**src/rtl/bank_xbar_pipe.sv**
```systemverilog
// Pipelined lane-to-bank crossbar for a multi-bank coefficient memory.
// Routes every lane to its target bank through a register stage, using fixed
// lowest-lane-wins priority. The routing of each read follows the BRAM latency
// so that read data goes back to the lanes that asked for it.
// Dropped lanes are reported and counted in a saturating counter.
module bank_xbar_pipe #(
    parameter int LANES  = 8,
    parameter int ADW    = 5,
    parameter int DW     = 32,
    parameter int RD_LAT = 2
) (
    input  logic                      clk,
    input  logic                      rst_n,
    input  logic                      in_valid,
    input  logic                      in_we,
    input  logic [LANES*ADW-1:0]      lane_addr,
    input  logic [LANES*$clog2(LANES)-1:0] lane_bank,
    input  logic [LANES*DW-1:0]       lane_wdata,
    output logic [LANES-1:0]          bank_en,
    output logic [LANES-1:0]          bank_we,
    output logic [LANES*ADW-1:0]      bank_addr,
    output logic [LANES*DW-1:0]       bank_wdata,
    input  logic [LANES*DW-1:0]       bank_rdata,
    output logic                      out_valid,
    output logic [LANES*DW-1:0]       lane_rdata,
    output logic                      conflict,
    output logic [LANES-1:0]          conflict_mask,
    output logic [15:0]               conflict_cnt,
    input  logic                      cnt_clr
);
    localparam int LW = $clog2(LANES);

    logic [LW-1:0]             win_lane [LANES];
    logic [LANES-1:0]          bank_hit;
    logic [LANES-1:0]          loser;

    logic [LANES-1:0]          bank_en_d, bank_we_d, bank_en_q, bank_we_q;
    logic [LANES*ADW-1:0]      bank_addr_d, bank_addr_q;
    logic [LANES*DW-1:0]       bank_wdata_d, bank_wdata_q;
    logic [LANES-1:0]          conflict_mask_d, conflict_mask_q;
    logic                      conflict_d, conflict_q;
    logic                      rd_req;

    // Read routing history: stage 0 sits beside the bank outputs, stage RD_LAT
    // lines up with the cycle in which bank_rdata is valid.
    logic [RD_LAT:0]                 pipe_vld_q;
    logic [RD_LAT:0][LANES*LW-1:0]   pipe_bank_q;
    logic [RD_LAT:0][LANES-1:0]      pipe_srv_q;

    logic                      out_valid_d, out_valid_q;
    logic [LANES*DW-1:0]       lane_rdata_d, lane_rdata_q;
    logic [15:0]               conflict_cnt_d, conflict_cnt_q;

    // Per-bank arbitration: scanning lanes top-down leaves the lowest-index requester as winner
    always_comb begin
        for (int b = 0; b < LANES; b++) begin
            bank_hit[b] = 1'b0;
            win_lane[b] = '0;
            for (int l = LANES - 1; l >= 0; l--) begin
                if (lane_bank[l*LW +: LW] == LW'(b)) begin
                    bank_hit[b] = 1'b1;
                    win_lane[b] = LW'(l);
                end
            end
        end
    end

    // A lane is dropped when any lower-index lane already claims the same bank
    always_comb begin
        for (int l = 0; l < LANES; l++) begin
            loser[l] = 1'b0;
            for (int j = 0; j < l; j++) begin
                if (lane_bank[j*LW +: LW] == lane_bank[l*LW +: LW]) begin
                    loser[l] = 1'b1;
                end
            end
        end
    end

    genvar gi;
    generate
        for (gi = 0; gi < LANES; gi++) begin : g_bank
            assign bank_en_d[gi] = in_valid & bank_hit[gi];
            assign bank_we_d[gi] = bank_en_d[gi] & in_we;
            assign bank_addr_d[gi*ADW +: ADW] =
                bank_en_d[gi] ? lane_addr[win_lane[gi]*ADW +: ADW] : '0;
            assign bank_wdata_d[gi*DW +: DW] =
                bank_en_d[gi] ? lane_wdata[win_lane[gi]*DW +: DW] : '0;
        end

        // Steer the registered bank data back to each served lane; dropped or idle lanes read 0
        for (gi = 0; gi < LANES; gi++) begin : g_ret
            logic [LW-1:0] src_bank;
            assign src_bank = pipe_bank_q[RD_LAT][gi*LW +: LW];
            assign lane_rdata_d[gi*DW +: DW] =
                (pipe_vld_q[RD_LAT] & pipe_srv_q[RD_LAT][gi]) ? bank_rdata[src_bank*DW +: DW] : '0;
        end
    endgenerate

    assign conflict_mask_d = in_valid ? loser : '0;
    assign conflict_d      = |conflict_mask_d;
    assign rd_req          = in_valid & ~in_we;
    assign out_valid_d     = pipe_vld_q[RD_LAT];

    // Saturating conflict counter; a clear overrides a same-cycle increment
    always_comb begin
        conflict_cnt_d = conflict_cnt_q;
        if (cnt_clr) begin
            conflict_cnt_d = '0;
        end else if (conflict_q && (conflict_cnt_q != 16'hFFFF)) begin
            conflict_cnt_d = conflict_cnt_q + 16'd1;
        end
    end

    // Request stage registers: bank port drive and conflict report
    always_ff @(posedge clk or negedge rst_n) begin
        if (!rst_n) begin
            bank_en_q       <= '0;
            bank_we_q       <= '0;
            bank_addr_q     <= '0;
            bank_wdata_q    <= '0;
            conflict_q      <= 1'b0;
            conflict_mask_q <= '0;
        end else begin
            bank_en_q       <= bank_en_d;
            bank_we_q       <= bank_we_d;
            bank_addr_q     <= bank_addr_d;
            bank_wdata_q    <= bank_wdata_d;
            conflict_q      <= conflict_d;
            conflict_mask_q <= conflict_mask_d;
        end
    end

    // Read routing shift pipeline; reset drops every in-flight read
    always_ff @(posedge clk or negedge rst_n) begin
        if (!rst_n) begin
            pipe_vld_q  <= '0;
            pipe_bank_q <= '0;
            pipe_srv_q  <= '0;
        end else begin
            pipe_vld_q  <= {pipe_vld_q[RD_LAT-1:0], rd_req};
            pipe_bank_q <= {pipe_bank_q[RD_LAT-1:0], lane_bank};
            pipe_srv_q  <= {pipe_srv_q[RD_LAT-1:0], ~loser};
        end
    end

    // Return stage and counter registers
    always_ff @(posedge clk or negedge rst_n) begin
        if (!rst_n) begin
            out_valid_q    <= 1'b0;
            lane_rdata_q   <= '0;
            conflict_cnt_q <= '0;
        end else begin
            out_valid_q    <= out_valid_d;
            lane_rdata_q   <= lane_rdata_d;
            conflict_cnt_q <= conflict_cnt_d;
        end
    end

    assign bank_en       = bank_en_q;
    assign bank_we       = bank_we_q;
    assign bank_addr     = bank_addr_q;
    assign bank_wdata    = bank_wdata_q;
    assign conflict      = conflict_q;
    assign conflict_mask = conflict_mask_q;
    assign out_valid     = out_valid_q;
    assign lane_rdata    = lane_rdata_q;
    assign conflict_cnt  = conflict_cnt_q;

endmodule

```
**config.mk**
```make
export PLATFORM = asap7
export DESIGN_NAME = bank_xbar_pipe
export DESIGN_NICKNAME = d
export VERILOG_FILES = /design/src/rtl/bank_xbar_pipe.sv
export SDC_FILE = /design/constraint.sdc
export NUM_CORES = 2
export LEC_CHECK = 0
export ABC_AREA = 1
export BUFFER_PORTS_ARGS = -buffer_cell BUFx2_ASAP7_75t_R
export CAP_MARGIN = 15
export CORE_ASPECT_RATIO = 1.4
export CORE_MARGIN = 2
export CORE_UTILIZATION = 50
export CORNER = WC
export CTS_CLUSTER_SIZE = 25
export DETAILED_ROUTE_END_ITERATION = 10
export PLACE_DENSITY = 0.74
export RECOVER_POWER = 50
export SLEW_MARGIN = 40
export SYNTH_ARGS = -nofsm -noshare
export SYNTH_HDL_FRONTEND = slang
export SYNTH_SLANG_ARGS = --single-unit
export TNS_END_PERCENT = 5
```
**constraint.sdc**
```tcl
# times in ps, capacitances in fF
create_clock -name clk -period 770 [get_ports clk]
set_input_delay 115.5 -clock clk [delete_from_list [all_inputs] [get_ports clk]]
set_output_delay 115.5 -clock clk [all_outputs]
set_load 2 [all_outputs]
```
# Word level (Yosys, flattened, before mapping)
# Cells that the tools add are included.
# op_classes
addsub	1
n_mul	8
eq_ne	85
shift	24
mux	183
n_bitwise	27
n_reduce_logical	11
# ops
op	count
variable part select 256 x 9 -> 32 bit	16
two-way mux 32 bit	16
variable part select 40 x 7 -> 5 bit	8
two-way mux 3 bit	64
equality test 3 bit, second input constant	32
two-way mux 1 bit	92
equality test 3 bit	28
equality test 3 x 2 -> 1 bit, second input constant	16
multiplier 3 x 3 -> 6 bit, second input constant	8
two-way mux 5 bit	8
two-way mux 16 bit	2
bitwise AND 1 bit	25
equality test 3 x 1 -> 1 bit, second input constant	8
logical NOT 3 bit	8
adder 16 x 1 -> 16 bit, second input constant	1
!= test 16 bit, second input constant	1
two-way mux 8 bit	1
inverter 8 bit	1
OR reduction 8 bit	1
nonzero test 2 bit	1
logical AND 1 bit	1
inverter 1 bit	1
# word_totals
register_bits	693
inputBits	581
output_inout_bits	594
elab_cells	355

# Depth between registers and ports, before layout
# logic_depth
word_depth	12
ltp_mapped	13
depth_no_buf	11

# Worst setup path after synthesis
# No wires, ideal clock.
# synth_path
path_type	input port to flip-flop
start	input lane_bank[20]
end	register bank_wdata_q[29], in the netlist bank_wdata[29]
setup_ps	39.1
arrival_ps	511.9
t_required_ps	730.9
path_slack_ps	218.9
cell_stages	13
n_path_buf	5
path_cell_list	BUFx3 > BUFx4f > NOR3x1 > NOR2x1 > NAND3x1 > NAND2x1 > BUFx3 > BUFx4f > BUFx4f > AOI21x1 > AOI21x1 > OAI21x1 > AOI21x1
# synth_via
elab_chain_len	10
word_cells_on_any_way	18
classes_between	1 x shift; 15 x mux; 1 x bitwise; 1 x reduce/logical
# synth_lines
element	line	source
start: declaration	17	input logic [LANES*$clog2(LANES)-1:0] lane_bank,
logical NOT 3 bit (*)	60	if (lane_bank[l*LW +: LW] == LW'(b)) begin
two-way mux 3 bit or two-way mux 1 bit (tied branches) (7 in a row)	60	
variable part select 256 x 9 -> 32 bit or bitwise AND 1 bit (tied branches)	88, 83	
two-way mux 32 bit (*)	88	bank_en_d[gi] ? lane_wdata[win_lane[gi]*DW +: DW] : '0;
net bank_wdata_d[29]	39	logic [LANES*DW-1:0] bank_wdata_d, bank_wdata_q;
end signal: assignment	128	bank_wdata_q <= bank_wdata_d;
end: declaration	39	
# Mark *: on every way through the listed nets, which the timed path passes. The rest lies on a longest branch.
# A chain may end at the register's enable or synchronous reset.

# Final worst setup path
# layout_path
start	register pipe_bank_q, in the netlist g_ret[3].src_bank[0]
end	register lane_rdata_q[125], in the netlist lane_rdata[125]
# layout_via
elab_chain_len	2
# layout_lines
element	line	source
start: declaration	47	logic [RD_LAT:0][LANES*LW-1:0] pipe_bank_q;
start signal: assignment	142	pipe_bank_q <= {pipe_bank_q[RD_LAT-1:0], lane_bank};
variable part select 256 x 9 -> 32 bit	96	(pipe_vld_q[RD_LAT] & pipe_srv_q[RD_LAT][gi]) ? bank_rdata[src_bank*DW +: DW] : '0;
two-way mux 32 bit	96	
net lane_rdata_d[125]	51	logic [LANES*DW-1:0] lane_rdata_d, lane_rdata_q;
end signal: assignment	155	lane_rdata_q <= lane_rdata_d;
end: declaration	51	
# The timed path passes the listed nets, and every way through them passes these cells.

==> flow_metrics.env <==
export IMPL_drive_above_1_share=0.230
export IMPL_diodes=0
export IMPL_insertion_delay_ps=130
export IMPL_grt_usage=0.186
export IMPL_grt_pass1_wl_mm=60.2
export IMPL_htree_num_levels=2
export IMPL_regArea_um2=262
export IMPL_crit_fanout=34
export IMPL_fin_skew_ps=12.9
export IMPL_clock_sinks=692
export IMPL_drt_vias_per_instance=8.52
export IMPL_clock_path_buffers=3
export IMPL_synth_area_um2=1130
export IMPL_crit_arrival_ps=741
export IMPL_leakagePower_uw=13.0
export IMPL_slew_limit_headroom=-0.349
export IMPL_layout_nets=12600
export IMPL_worst_pin_slew_ps=432
export IMPL_num_vias=107000
export IMPL_wl_per_cell_um=3.47
export IMPL_hold_viol=0
export IMPL_ios=1175
export IMPL_failed_checks="slew limit"
export IMPL_fill_cells=12100
export IMPL_maxSlewViolCount=113
export IMPL_critPathKind="register to register"
export IMPL_numPortBuffers=1173
export IMPL_power_frac_comb=0.515
export IMPL_grt_start_max_net_pins=97
export IMPL_synth_seq_area_share=0.233
export IMPL_hp_class="primary input to register"
export IMPL_numCtsBuffers=43
export IMPL_cts_setup_buffers=0
export IMPL_drv_cap=0
export IMPL_irDropWorstVdd_v=0.00193
export IMPL_multiInputGateArea_um2=726
export IMPL_drc=0
export IMPL_yosysWarnings=1
export IMPL_place_congestion=0.665
export IMPL_die_area_um2=2650
export IMPL_cts_root_buf="BUFx16f"
export IMPL_postCtsHoldBufs=5
export IMPL_p_int_uw=1800
export IMPL_fmax_mhz=1520
export IMPL_num_rows=207
export IMPL_design_power_total_uw=3160
export IMPL_layout_commonest_cell="AO21x1"
export IMPL_status="finished with violations"
export IMPL_drt_pass1_iterations=5
export IMPL_critPathLaunchType="register"
export IMPL_cp_required_ps=854
export IMPL_fin_crit_ps=657
export IMPL_drt_total_wl_mm=43.5
export IMPL_power_frac_clock=0.267
export IMPL_worst_hold_slack_ps=19.9
export IMPL_core_area_um2=2240
export IMPL_ant_nets=0
export IMPL_die_w_um=44.1
export IMPL_ctsResizeCount=0
export IMPL_hpwl_mm=33.7
export IMPL_tns_ps=0
export IMPL_grt_pass1_vias=90300
export IMPL_initial_core_util=0.504
export IMPL_finalSetupViolCount=0
export IMPL_syn_inst=10600
export IMPL_end_kind="register"
export IMPL_synth_cell_types=31
export IMPL_final_cell_mix="AO21x1, BUFx2, INVx1, AOI21x1, NOR2x1"
export IMPL_power_density_nw_per_um2=2500
export IMPL_seqPwrFrac=0.218
export IMPL_swShare=0.427
export IMPL_overflow=0
export IMPL_p_switching_uw=1350
export IMPL_area_growth_pct=12.0
export IMPL_placed_area_um2=1220
export IMPL_avgSynthCellArea_um2=0.107
export IMPL_path_clk_slew_ps=23
export IMPL_rsz0062_at_grt="false"
export IMPL_die_height_um=60.2
export IMPL_tritoncts="done"
export IMPL_synth_seq_cells=692
export IMPL_fin_area_um2=1260
export IMPL_drt_iter0_markers=3035
export IMPL_fin_crit_sh=0.854
## layer usage
layer	up-vias	part of all wire	track usage	wire [um]
M4	1589	0.22	0.118	9380
M6	23	0.0011	0.000300	46
M5	85	0.062	0.0671	2680
M7	-	0.0021	0.00318	90
M3	12300	0.44	0.347	19100
M1	36900	-	-	-
M2	56000	0.28	0.388	12300
## worst paths after layout
check                                      from                to  slack, ps  cells after the start
max reg2reg                g_ret[3].src_bank[0]   lane_rdata[125]        113                     10
min                                       in_we     pipe_vld_q[0]         20                      2
max in group asynchronous                 rst_n    bank_wdata[62]        161                      6
min in group asynchronous                 rst_n  conflict_cnt[14]         86                      3
max                        g_ret[3].src_bank[0]   lane_rdata[125]        113                     10
min reg2reg                      pipe_srv_q[12]    pipe_srv_q[20]         56                      1
## critical path, cell delays in order, from the launching register on
cell	delay (ps)
DFFASRHQNx1	118
BUFx5	75
BUFx12f	43
BUFx16f	45
BUFx3	56
BUFx6f	47
BUFx12	52
AO21x1	39
AO21x1	34
AO21x1	34
AOI21x1	23
## power by group through the flow
stage,registers (uW),clock network [uW],logic (uW)
floorplan,683,0,1260
global placement,700,0,1550
detailed placement,700,0,1580
CTS,688,840,1580
global route,691,869,1680
finish,688,842,1630
## flip-flops by register name (all words and copies together) (netlist names)
signal	flops
g_ret.src_bank	24
lane_rdata	256
pipe_vld_q	3
conflict_mask	7
bank_we	8
bank_en	8
pipe_bank_q	48
bank_addr	40
pipe_srv_q	24
bank_wdata	256
out_valid	1
conflict_cnt	16
conflict	1
## per-stage QoR
stage / cells / worst slack, ps / util
6_report: 12600 / 113 / 0.564
5_1_grt: 12600 / 125 / 0.564
4_1_cts: 12500 / 177 / 0.558
3_5_place_dp: 12400 / 73.4 / 0.547
3_3_place_gp: 12400 / 73.0 / 0.544
2_1_floorplan: 11300 / 219 / -
## Yosys cell counts
cell            n  area [um^2]
AO21x1       2760          241
INVx1        1336         58.4
AOI21x1      1282          150
NOR2x1       1039         90.9
DFFASRHQNx1   692          262
NAND2x1       682         59.7
BUFx2         680         49.6
OA21x2        452         46.1
AND2x2        433         37.9
OR3x1         350         30.6
OAI21x1       335         39.1
BUFx3         175         15.3
AND3x1         63         5.51
BUFx6f         56         8.16
XOR2x2         51         8.18
NAND3x1        45         7.22
XNOR2x2        33         5.29
BUFx4f         32         3.73
NOR3x1         16         2.57
INVx2          12        0.700
OR2x2           8        0.700
BUFx4           6        0.612
AND4x1          4        0.408
BUFx5           4        0.467
NAND2x2         4        0.583
INVx3           3        0.219
AOI211x1        2        0.350
NOR2x2          2        0.292
INVx4           1       0.0875
TIEHIx1         1       0.0437
TIELOx1         1       0.0437
## cells by family (layout without fill, tap and decap cells)
family / Yosys count / after routing / synth area share
other: 2 / 694 / 0.0000777
and+or+nand+nor: 2646 / 2646 / 0.210
AOI/OAI and AO/OA: 4831 / 4831 / 0.423
buffers and inverters: 2305 / 3086 / 0.122
DFF: 692 / 692 / 0.233
xor gates and xnor gates: 84 / 84 / 0.0120
## area by class of cell
type / count / area share
Timing Repair Buffer: 1657 / 0.114
Tap cell: 518 / 0.0120
Inverter: 1352 / 0.0480
Clock buffer: 60 / 0.0171
Clock inverter: 17 / 0.00149
Tie cell: 694 / 0.0241
Sequential cell: 692 / 0.208
Multi-Input combinational cell: 7561 / 0.576
No activity file was read; power rests on OpenSTA's default activity.
